File: src/rtl/bht_predictor.sv
// -----------------------------------------------------------------------------
// bht_predictor
//
// Purpose:
//   Branch history table built from ENTRIES two-bit saturating counters.
//   The IF stage looks up a prediction for pc_i. The EX stage trains the
//   table when a branch resolves. A misprediction flag from this block drives
//   the IF/ID flush.
//
// Counter encoding:
//   00 strong not-taken, 01 weak not-taken, 10 weak taken, 11 strong taken.
//   Reset and clear both put every entry in strong taken.
//
// Parameters:
//   ENTRIES       number of counters; a power of two from 4 to 256
//   IDX_W         log2(ENTRIES)
//
// Ports:
//   clk_i         clock; all state changes on its rising edge
//   rst_i         asynchronous, active-low reset
//   pc_i          IF-stage PC used for the lookup
//   predict_o     combinational prediction for pc_i (1 = taken)
//   update_i      a branch resolved in EX this cycle
//   update_pc_i   PC of the resolving branch
//   taken_i       actual outcome of the resolving branch
//   predicted_i   prediction that travelled down the pipe with that branch
//   clear_i       synchronous clear of the whole table and of the statistics
//   mispredict_o  combinational: update_i & (taken_i ^ predicted_i)
//   branch_cnt_o  count of resolved branches (saturates at 16'hFFFF)
//   miss_cnt_o    count of mispredictions (saturates at 16'hFFFF)
//
// Configuration:
//   BHT_STATS_EN  define this macro to build the two statistics counters.
//                 Without it, branch_cnt_o and miss_cnt_o are tied to zero
//                 and no counter flops are built.
// -----------------------------------------------------------------------------
module bht_predictor #(
  parameter int ENTRIES = 16,
  parameter int IDX_W   = 4
) (
  input  logic        clk_i,
  input  logic        rst_i,
  input  logic [31:0] pc_i,
  output logic        predict_o,
  input  logic        update_i,
  input  logic [31:0] update_pc_i,
  input  logic        taken_i,
  input  logic        predicted_i,
  input  logic        clear_i,
  output logic        mispredict_o,
  output logic [15:0] branch_cnt_o,
  output logic [15:0] miss_cnt_o
);

  localparam logic [1:0] CTR_STRONG_NT = 2'b00;
  localparam logic [1:0] CTR_WEAK_NT   = 2'b01;
  localparam logic [1:0] CTR_WEAK_T    = 2'b10;
  localparam logic [1:0] CTR_STRONG_T  = 2'b11;

  // Next state of one two-bit saturating counter after a resolved branch.
  function automatic logic [1:0] ctr_next(input logic [1:0] ctr, input logic taken);
    logic [1:0] nxt;
    nxt = ctr;
    case (ctr)
      CTR_STRONG_NT: nxt = taken ? CTR_WEAK_NT  : CTR_STRONG_NT;
      CTR_WEAK_NT:   nxt = taken ? CTR_WEAK_T   : CTR_STRONG_NT;
      CTR_WEAK_T:    nxt = taken ? CTR_STRONG_T : CTR_WEAK_NT;
      CTR_STRONG_T:  nxt = taken ? CTR_STRONG_T : CTR_WEAK_T;
      default:       nxt = CTR_STRONG_T;
    endcase
    return nxt;
  endfunction

  logic [1:0]       r_table [ENTRIES];
  logic [IDX_W-1:0] w_lkp_idx;
  logic [IDX_W-1:0] w_upd_idx;
  logic [1:0]       w_upd_next;
  logic             w_mispredict;
  logic             w_unused_pc_bits;

  // Word-aligned PCs: bits [1:0] are dropped. Upper bits alias into the table.
  assign w_lkp_idx = pc_i[IDX_W+1:2];
  assign w_upd_idx = update_pc_i[IDX_W+1:2];

  // The PC bits outside the index field have no effect on the table.
  assign w_unused_pc_bits = ^{pc_i[31:IDX_W+2], pc_i[1:0],
                              update_pc_i[31:IDX_W+2], update_pc_i[1:0]};

  // The lookup reads the stored value directly, with no bypass. If lookup and
  // update hit the same entry in one cycle, the old value is seen first.
  assign predict_o = r_table[w_lkp_idx][1];

  assign w_mispredict = update_i & (taken_i ^ predicted_i);
  assign mispredict_o = w_mispredict;

  // Compute the new value of the entry being trained.
  always_comb begin
    w_upd_next = CTR_STRONG_T;
    if (update_i) begin
      w_upd_next = ctr_next(r_table[w_upd_idx], taken_i);
    end else begin
      w_upd_next = r_table[w_upd_idx];
    end
  end

  // Counter table: reset and clear set every entry to strong taken.
  // Clear has priority over an update on the same edge.
  always_ff @(posedge clk_i or negedge rst_i) begin
    if (!rst_i) begin
      for (int i = 0; i < ENTRIES; i++) begin
        r_table[i] <= CTR_STRONG_T;
      end
    end else if (clear_i) begin
      for (int i = 0; i < ENTRIES; i++) begin
        r_table[i] <= CTR_STRONG_T;
      end
    end else if (update_i) begin
      r_table[w_upd_idx] <= w_upd_next;
    end
  end

`ifdef BHT_STATS_EN
  logic [15:0] r_branch_cnt;
  logic [15:0] r_miss_cnt;

  // Statistics: saturating counts of resolved branches and mispredictions.
  always_ff @(posedge clk_i or negedge rst_i) begin
    if (!rst_i) begin
      r_branch_cnt <= 16'd0;
      r_miss_cnt   <= 16'd0;
    end else if (clear_i) begin
      r_branch_cnt <= 16'd0;
      r_miss_cnt   <= 16'd0;
    end else begin
      if (update_i && (r_branch_cnt != 16'hFFFF)) begin
        r_branch_cnt <= r_branch_cnt + 16'd1;
      end
      if (w_mispredict && (r_miss_cnt != 16'hFFFF)) begin
        r_miss_cnt <= r_miss_cnt + 16'd1;
      end
    end
  end

  assign branch_cnt_o = r_branch_cnt;
  assign miss_cnt_o   = r_miss_cnt;
`else
  assign branch_cnt_o = 16'd0;
  assign miss_cnt_o   = 16'd0;
`endif

endmodule
File: config.mk
export PLATFORM = asap7
export DESIGN_NAME = bht_predictor
export DESIGN_NICKNAME = d
export VERILOG_FILES = /design/src/rtl/bht_predictor.sv
export SDC_FILE = /design/constraint.sdc
export NUM_CORES = 1
export LEC_CHECK = 0
export BUFFER_PORTS_ARGS = -buffer_cell BUFx4_ASAP7_75t_R
export CORE_MARGIN = 3
export CORE_UTILIZATION = 52
export CORNER = TC
export CTS_CLUSTER_SIZE = 24
export DETAILED_ROUTE_END_ITERATION = 8
export PLACE_DENSITY = 0.83
export SYNTH_ARGS = -nofsm -noshare
export SYNTH_HDL_FRONTEND = slang
export SYNTH_SLANG_ARGS = --single-unit
File: constraint.sdc
# times in ps, capacitances in fF
create_clock -name clk_i -period 350 [get_ports clk_i]
set_input_delay 70 -clock clk_i [delete_from_list [all_inputs] [get_ports clk_i]]
set_output_delay 70 -clock clk_i [all_outputs]
set_load 0.5 [all_outputs]
==> impl_metrics.tcl, run 1 <==
set metrics [dict create \
    status "finished, final reports clean" \
    path_delay_family "simple AND/OR/NAND/NOR gates" \
    io_buffers 15 \
    dpl_cell_area_um2 40.8 \
    timing.rr.start "r_table[29]" \
    crit_type "reg -> out" \
    wl_um 895 \
    cp_cell_sequence "NAND2x1 -> OA211x2 -> OR3x1 -> AND3x1 -> OR2x2 -> BUFx4" \
    hold_class "in -> async" \
    final_common_cell "OR3x1" \
    clk_latency_ps 51 \
    setup_ws_ps 11.7 \
    fin_crit_sh_pct 96.7 \
    critPathRequiredTime_ps 280 \
    synth_top_area_share_pct 32.2 \
    finalHoldViolations 0 \
    grt_pass1_vias 2659 \
    grt_remaining_overflow 0 \
    track_usage_pct 5.05 \
    drive_above_1_share_pct 28.8 \
    slowest_stage "DFFASRHQNx1" \
    rsz0062_at_grt "false" \
    cts.clk_slew.worst_paths_ps 29 \
    die_area_um2 211 \
    drc 0 \
    whs_ps 43.2 \
    htreeDepth 2 \
    relSlewSlack_pct 64.8 \
    p_total_mw 0.218 \
    num_rows 30 \
    area_growth_pct 9.98 \
    diodes 0 \
    io_pins 104 \
    die_h_um 14.5 \
    grt_max_degree 33 \
    cts_resized 0 \
    top_regs "r_table: 32 flops" \
    fin_tns_setup_ps 0 \
    finClkSkew_ps 4.17 \
    grt_first_pass_wirelength_um 1380 \
    cts_tree "built" \
    drv_cap 0 \
    via_per_inst 6.76 \
    synth_cell_types 29 \
    cp_max_fo 3 \
    vias 2915 \
    layout.cells.most_common_list "OR3x1 (42), NAND2x1 (39), INVx1 (37)" \
    powerDensity_nw_per_um2 5260 \
    seq_area_frac_synth_pct 32.2 \
    cts_root_buffer "BUFx2" \
    ys.flop_type "DFFASRHQNx1" \
    synth_seq_cells 32 \
    fmax_mhz 2960 \
    slew_viol_final 0 \
    largest_register_ffs 32 \
    final_antenna_net_count 0 \
    dr.first_iter.drc_count 67 \
    worst_ep_arrival_time_ps 268 \
    post-place-ws_ps -0.381 \
    synthTopCellsByArea "DFFASRHQNx1 (32%), OR3x1 (9.7%), NAND2x1 (9.1%), BUFx2 (8.5%), OA21x2 (7.6%)" \
    startpoint "r_table[29]" \
    synth_top_cell_by_area "DFFASRHQNx1" \
    routabilityCongestion 0.577 \
    postSynth.asyncResetShare_pct 100 \
    cts_sinks 32 \
    die-width_um 14.5 \
    crit_buf_inv 1 \
    ys_warn_count 1 \
    critPathMaxStageDelay_ps 75 \
    fin_nets 440 \
    avgSynthCellArea_um2 0.116 \
    start_util_pct 54.9 \
    post-cts-setup-buffers 0 \
    peakVddDrop_v 0.00123 \
    period_needed_ps 338 \
    startpoint_type "flop" \
    crit_path_end_kind "primary output" \
    cts_made_buffers 5 \
    regMostFlops "r_table" \
    coreArea_um2 68.7 \
    cts_hold_buffers 0 \
    drt_first_pass_iters 4 \
    post_drt_wl_per_cell_um 2.08 \
    worstMarginPinSlew_ps 113 \
    clockBufferDepth 2 \
    synth.cell_area_um2 37.7 \
    setup_viol 0 \
    leakage_nw 32.2 \
    place.detailed.hpwl_um 691 \
    final_area_um2 41.5 \
    synthCells 324 \
]
==> report_power, final <==
part | total (mW) | switching [mW] | internal [mW]
registers | 0.0953 | 0.000931 | 0.0944
clock network | 0.0647 | 0.0351 | 0.0296
logic | 0.0582 | 0.0360 | 0.0222
==> worst register-to-register path, delay by kind of cell (launching register included) <==
| family | cells | stage delay [ps] |
|---|---|---|
| AO/OA/AOI/OAI | 4 | 129 |
| AND/OR/NAND/NOR | 3 | 84 |
| flip-flops | 1 | 77 |
==> routing by layer <==
metal	GRT usage, %	up-vias	wire, µm
M6	0	0	0
M4	1.78	34	132
M3	9.89	277	416
M2	11.3	1514	305
M5	1.50	0	40
M7	0	-	0
M1	-	1090	-
==> metrics by stage <==
stage / instances / utilization, %
final: 431 / 60.4
after global placement: 423 / 59.4
after global routing: 431 / 60.4
after detailed placement: 423 / 59.4
after floorplan: 386 / -
after CTS: 431 / 60.4
==> cell usage after synthesis, drive strengths merged, types with 3 or more instances <==
cell type and number:
AND2 10, AND3 12, AND4 4, AO21 18
BUF 50, DFFASRHQN 32, INV 39, NAND2 39
NOR2 6, OA21 28, OA211 18, OA22 7
OAI21 3, OR2 4, OR3 42
==> cell type report <==
class / instances / area (µm²)
Fill cell: 385 / 27.2
Multi-Input combinational cell: 201 / 19.7
Sequential cell: 32 / 12.1
Tie cell: 64 / 2.80
Timing Repair Buffer: 27 / 2.64
Inverter: 39 / 1.75
Tap cell: 60 / 1.75
Clock buffer: 8 / 0.685
==> kinds of logic (layout without fill, tap and decap cells) <==
group	count (synthesis)	after routing	share of synthesized area, %
DFF	32	32	32.2
and+or+nand+nor	119	119	27.9
buffers and inverters	89	74	15.3
xor gates and xnor gates	1	1	0.426
other	2	64	0.232
AOI/OAI and AO/OA	81	81	24.0
==> path summary, 6_finish.rpt <==
kind                               end  slack, ps  cells past startpoint
setup / recovery             predict_o         12                      6
hold / removal              r_table[0]         43                      1
setup reg to reg           r_table[18]         44                      7
hold reg to reg            r_table[28]         72                      2
max in group asynchronous  r_table[21]        254                      1
min in group clk_i         r_table[28]         72                      2
Power figures use the tool's default switching activity.
==> run 2: changes to the inputs <==
==> constraint.sdc (replaced) <==
# times in ps, capacitances in fF
create_clock -name clk_i -period 350 [get_ports clk_i]
set_input_delay 70 -clock clk_i [delete_from_list [all_inputs] [get_ports clk_i]]
set_output_delay 70 -clock clk_i [all_outputs]
set_load 2 [all_outputs]
==> impl_metrics.tcl, run 2 (synthesized netlist as in run 1, its figures left out) <==
set metrics [dict create \
    drt-m2-wl_um 306 \
    layout.cells.most_common_list "OR3x1 (42), NAND2x1 (39), INVx1 (37)" \
    io_buffers 15 \
    finClkSkew_ps 4.50 \
    rrSetupSlack_ps 47 \
    start_util_pct 54.9 \
    drt_first_pass_iters 4 \
    cp_max_fo 3 \
    cts.clk_slew.worst_paths_ps 30 \
    cts_sinks 32 \
    dr.first_iter.drc_count 65 \
    worstMarginPinSlew_ps 112 \
    startpoint_type "flop" \
    final_antenna_net_count 0 \
    relSlewSlack_pct 64.9 \
    place.detailed.hpwl_um 691 \
    m3_length_um 420 \
    num_rows 30 \
    die_area_um2 211 \
    powerDensity_nw_per_um2 5350 \
    setup_viol 0 \
    cts_tree "built" \
    ff2ff_path_depth 7 \
    leakage_nw 32.4 \
    vias 2958 \
    grt_pass1_vias 2659 \
    htreeDepth 2 \
    cts_resized 0 \
    nFillCells 384 \
    grt_max_degree 33 \
    via_per_inst 6.85 \
    rsz0062_at_grt "false" \
    slew_viol_final 0 \
    finalHoldViolations 0 \
    period_needed_ps 338 \
    clk_latency_ps 51 \
    largest_register_ffs 32 \
    cts_made_buffers 5 \
    top_regs "r_table: 32 flops" \
    hold_class "in -> async" \
    diodes 0 \
    post-place-ws_ps -0.381 \
    status "finished, final reports clean" \
    timing.rr.start "r_table[29]" \
    area_growth_pct 10.2 \
    io_pins 104 \
    post_drt_wl_per_cell_um 2.08 \
    regMostFlops "r_table" \
    final_common_cell "OR3x1" \
    drive_above_1_share_pct 29.0 \
    die_h_um 14.5 \
    startpoint "r_table[1]" \
    wl_um 900 \
    fin_tns_setup_ps 0 \
    rr_endpoint "r_table[18]" \
    grt_first_pass_wirelength_um 1380 \
    crit_type "reg -> out" \
    track_usage_pct 5.05 \
    coreArea_um2 68.7 \
    fin_crit_sh_pct 96.7 \
    die-width_um 14.5 \
    fmax_mhz 2960 \
    crit_path_end_kind "primary output" \
    drv_cap 0 \
    grt_remaining_overflow 0 \
    worst_ep_arrival_time_ps 268 \
    fin_util_pct 60.5 \
    clockBufferDepth 2 \
    fin_nets 441 \
    routabilityCongestion 0.577 \
    wl_m4_um 132 \
    cts_root_buffer "BUFx2" \
    peakVddDrop_v 0.00124 \
    setup_ws_ps 11.7 \
    critPathRequiredTime_ps 280 \
    drc 0 \
]
-- run 2: power breakdown --
group          switching (mW)  internal [mW]  leakage (nW)
sequential           0.000921         0.0944          6.63
combinational          0.0398         0.0222          25.0
clock                  0.0354         0.0296         0.716
total                  0.0762          0.146          32.4
-- run 2: final cells by class --
cell class	instances	area (µm²)	share of cell area, %
tie	64	2.80	6.74
sequential	32	12.1	29.2
inverter	39	1.75	4.21
tap	60	1.75	4.21
timing repair buffer	28	2.73	6.56
multi-input combinational	201	19.7	47.4
clock buffer	8	0.685	1.65
-- run 2: how the worst max path moves through the flow --
| stage | to | slack [ps] |
|---|---|---|
| 4_1_cts | predict_o | 7 |
| 3_5_place_dp | r_table[20] | -0.4 |
| 2_1_floorplan | predict_o | 32 |
| 6_report | predict_o | 12 |
| 5_1_grt | predict_o | 1 |
| 3_3_place_gp | r_table[20] | -0.7 |
-- run 2: repair_timing --
action                     CTS  global route
setup buffers                0             1
setup endpoints to repair    0             1
hold buffers                 0             0
-- run 2: stage by stage --
stage	hold slack, ps	instances	total power, mW	cell area [µm²]
final	42.6	432	0.222	41.5
after detailed placement	74.3	423	0.159	40.8
after floorplan	43.3	386	0.153	40.4
after CTS	44.2	431	0.222	41.5
after global routing	42.8	432	0.229	41.5
after global placement	71.9	423	0.159	40.8
-- run 2: per-layer routing --
metal / GRT usage (%) / vias to the layer above / part of all wire, %
M5: 1.50 / 0 / 4.4
M1: - / 1092 / -
M4: 1.78 / 31 / 15
M3: 9.89 / 270 / 47
M2: 11.3 / 1565 / 34
M7: 0 / - / 0
M6: 0 / 0 / 0
-- run 2: critical path: stages, from the launching register on --
cell,delay [ps]
DFFASRHQNx1,74
NAND2x1,13
OA211x2,37
OR3x1,29
AND3x1,16
OR2x2,22
BUFx4,27
==> run 3: changes to the inputs <==
--- a/config.mk
+++ b/config.mk
@@ -6,12 +6,14 @@
 export NUM_CORES = 1
 export LEC_CHECK = 0
 export BUFFER_PORTS_ARGS = -buffer_cell BUFx4_ASAP7_75t_R
+export CELL_PAD_IN_SITES_DETAIL_PLACEMENT = 1
+export CELL_PAD_IN_SITES_GLOBAL_PLACEMENT = 1
 export CORE_MARGIN = 3
-export CORE_UTILIZATION = 52
+export CORE_UTILIZATION = 39
 export CORNER = TC
 export CTS_CLUSTER_SIZE = 24
 export DETAILED_ROUTE_END_ITERATION = 8
-export PLACE_DENSITY = 0.83
+export PLACE_DENSITY_LB_ADDON = 0.1
 export SYNTH_ARGS = -nofsm -noshare
 export SYNTH_HDL_FRONTEND = slang
 export SYNTH_SLANG_ARGS = --single-unit
==> impl_metrics.tcl, run 3 (synthesized netlist as in run 1, its figures left out) <==
set metrics [dict create \
    status "finished, final reports clean" \
    rr_endpoint "r_table[26]" \
    period_needed_ps 343 \
    worstMarginPinSlew_ps 115 \
    grt_remaining_overflow 0 \
    rsz0062_at_grt "false" \
    cts_hold_buffers 0 \
    grt_pass1_vias 2760 \
    final_common_cell "OR3x1" \
    cp_cell_sequence "NAND2x1 -> OA211x2 -> OR3x1 -> AND3x1 -> OR2x2 -> BUFx4" \
    io_buffers 15 \
    die_area_um2 251 \
    drc 0 \
    ff2ff_path_depth 8 \
    fin_cells 455 \
    cp_max_fo 3 \
    track_usage_pct 4.99 \
    crit_type "reg -> out" \
    diodes 0 \
    nFillCells 703 \
    fin_tns_setup_ps 0 \
    wl_um 1040 \
    post-place-ws_ps -11.7 \
    finClkSkew_ps 5.46 \
    cts_tree "built" \
    fmax_mhz 2920 \
    rrSetupSlack_ps 38 \
    crit_buf_inv 1 \
    cp_num_cells 6 \
    drt_first_pass_iters 4 \
    routabilityCongestion 0.560 \
    worst_ep_arrival_time_ps 273 \
    slew_viol_final 0 \
    leakage_nw 34.6 \
    regMostFlops "r_table" \
    hold_class "in -> async" \
    die-width_um 15.8 \
    area_growth_pct 14.4 \
    vias 2868 \
    layout.cells.most_common_list "OR3x1 (42), NAND2x1 (39), INVx1 (37)" \
    finalHoldViolations 0 \
    grt_first_pass_wirelength_um 1560 \
    die_h_um 15.8 \
    powerDensity_nw_per_um2 5350 \
    fin_nets 454 \
    cts_sinks 32 \
    grt_max_degree 33 \
    io_pins 104 \
    setup_viol 0 \
    drive_above_1_share_pct 31.4 \
    fin_crit_sh_pct 97.9 \
    path_delay_family "simple AND/OR/NAND/NOR gates" \
    place.detailed.hpwl_um 812 \
    cts_root_buffer "BUFx2" \
    slowest_stage "DFFASRHQNx1" \
    timing.rr.start "r_table[29]" \
    drv_cap 0 \
    dr.first_iter.drc_count 63 \
    htreeDepth 2 \
    relSlewSlack_pct 64.0 \
    cts_made_buffers 5 \
    largest_register_ffs 32 \
    start_util_pct 40.8 \
    critPathRequiredTime_ps 280 \
    clk_latency_ps 53 \
    clockBufferDepth 2 \
    peakVddDrop_v 0.00126 \
    startpoint_type "flop" \
    coreArea_um2 92.4 \
    final_antenna_net_count 0 \
    startpoint "r_table[1]" \
    dp_cells 441 \
    critPathMaxStageDelay_ps 77 \
    setup_ws_ps 7.22 \
    crit_path_end_kind "primary output" \
    whs_ps 41.1 \
    critPathCapture "predict_o" \
    top_regs "r_table: 32 flops" \
    cts.clk_slew.worst_paths_ps 32 \
    num_rows 35 \
    via_per_inst 6.30 \
    post_drt_wl_per_cell_um 2.28 \
    p_total_mw 0.231 \
]
run 3: changes by cell type in the layout (fill, tap and decap cells not counted):
| cell | delta |
|---|---|
| BUFx10 | +1 |
| BUFx2 | -1 |
| BUFx3 | +11 |
| BUFx6f | +2 |
| BUFx8 | -1 |
| INVx3 | +1 |
run 3: timing repair:
action,in CTS,in global routing
hold endpoints to repair,0,0
setup buffers,0,6
setup endpoints to repair,0,1
gates resized for setup,0,0
run 3: layout make-up:
cell class	instances	area (µm²)	share of cell area, %
Inverter	39	1.75	4.06
Clock inverter	1	0.0729	0.169
Sequential cell	32	12.1	28.1
Tie cell	64	2.80	6.49
Timing Repair Buffer	41	3.98	9.23
Multi-Input combinational cell	201	19.7	45.7
Tap cell	70	2.04	4.73
Clock buffer	7	0.642	1.49
run 3: report_power, final:
| part | internal [mW] | switching, mW |
|---|---|---|
| logic | 0.0248 | 0.0414 |
| clock network | 0.0304 | 0.0389 |
| registers | 0.0942 | 0.000919 |
run 3: stage by stage:
step                instance area (µm²)  util (%)
floorplan                          40.4         -
global placement                   41.9      45.3
detailed placement                 41.9      45.3
CTS                                42.6      46.1
global route                       43.1      46.7
finish                             43.1      46.7
run 3: worst min-delay path by stage:
| stage | start | end | slack [ps] | depth (start not counted) |
|---|---|---|---|---|
| after global placement | r_table[22] | r_table[22] | 72 | 2 |
| after floorplan | rst_i | r_table[0] | 43 | 0 |
| final | rst_i | r_table[9] | 41 | 1 |
| after CTS | rst_i | r_table[2] | 43 | 1 |
| after global routing | rst_i | r_table[9] | 41 | 1 |
| after detailed placement | r_table[22] | r_table[22] | 74 | 2 |
run 3: per-layer routing:
metal | wire (µm) | GRT usage [%]
M2 | 409 | 10.8
M3 | 457 | 9.35
M4 | 139 | 2.98
M5 | 29 | 1.15
M6 | 0 | 0
M7 | 0 | 0
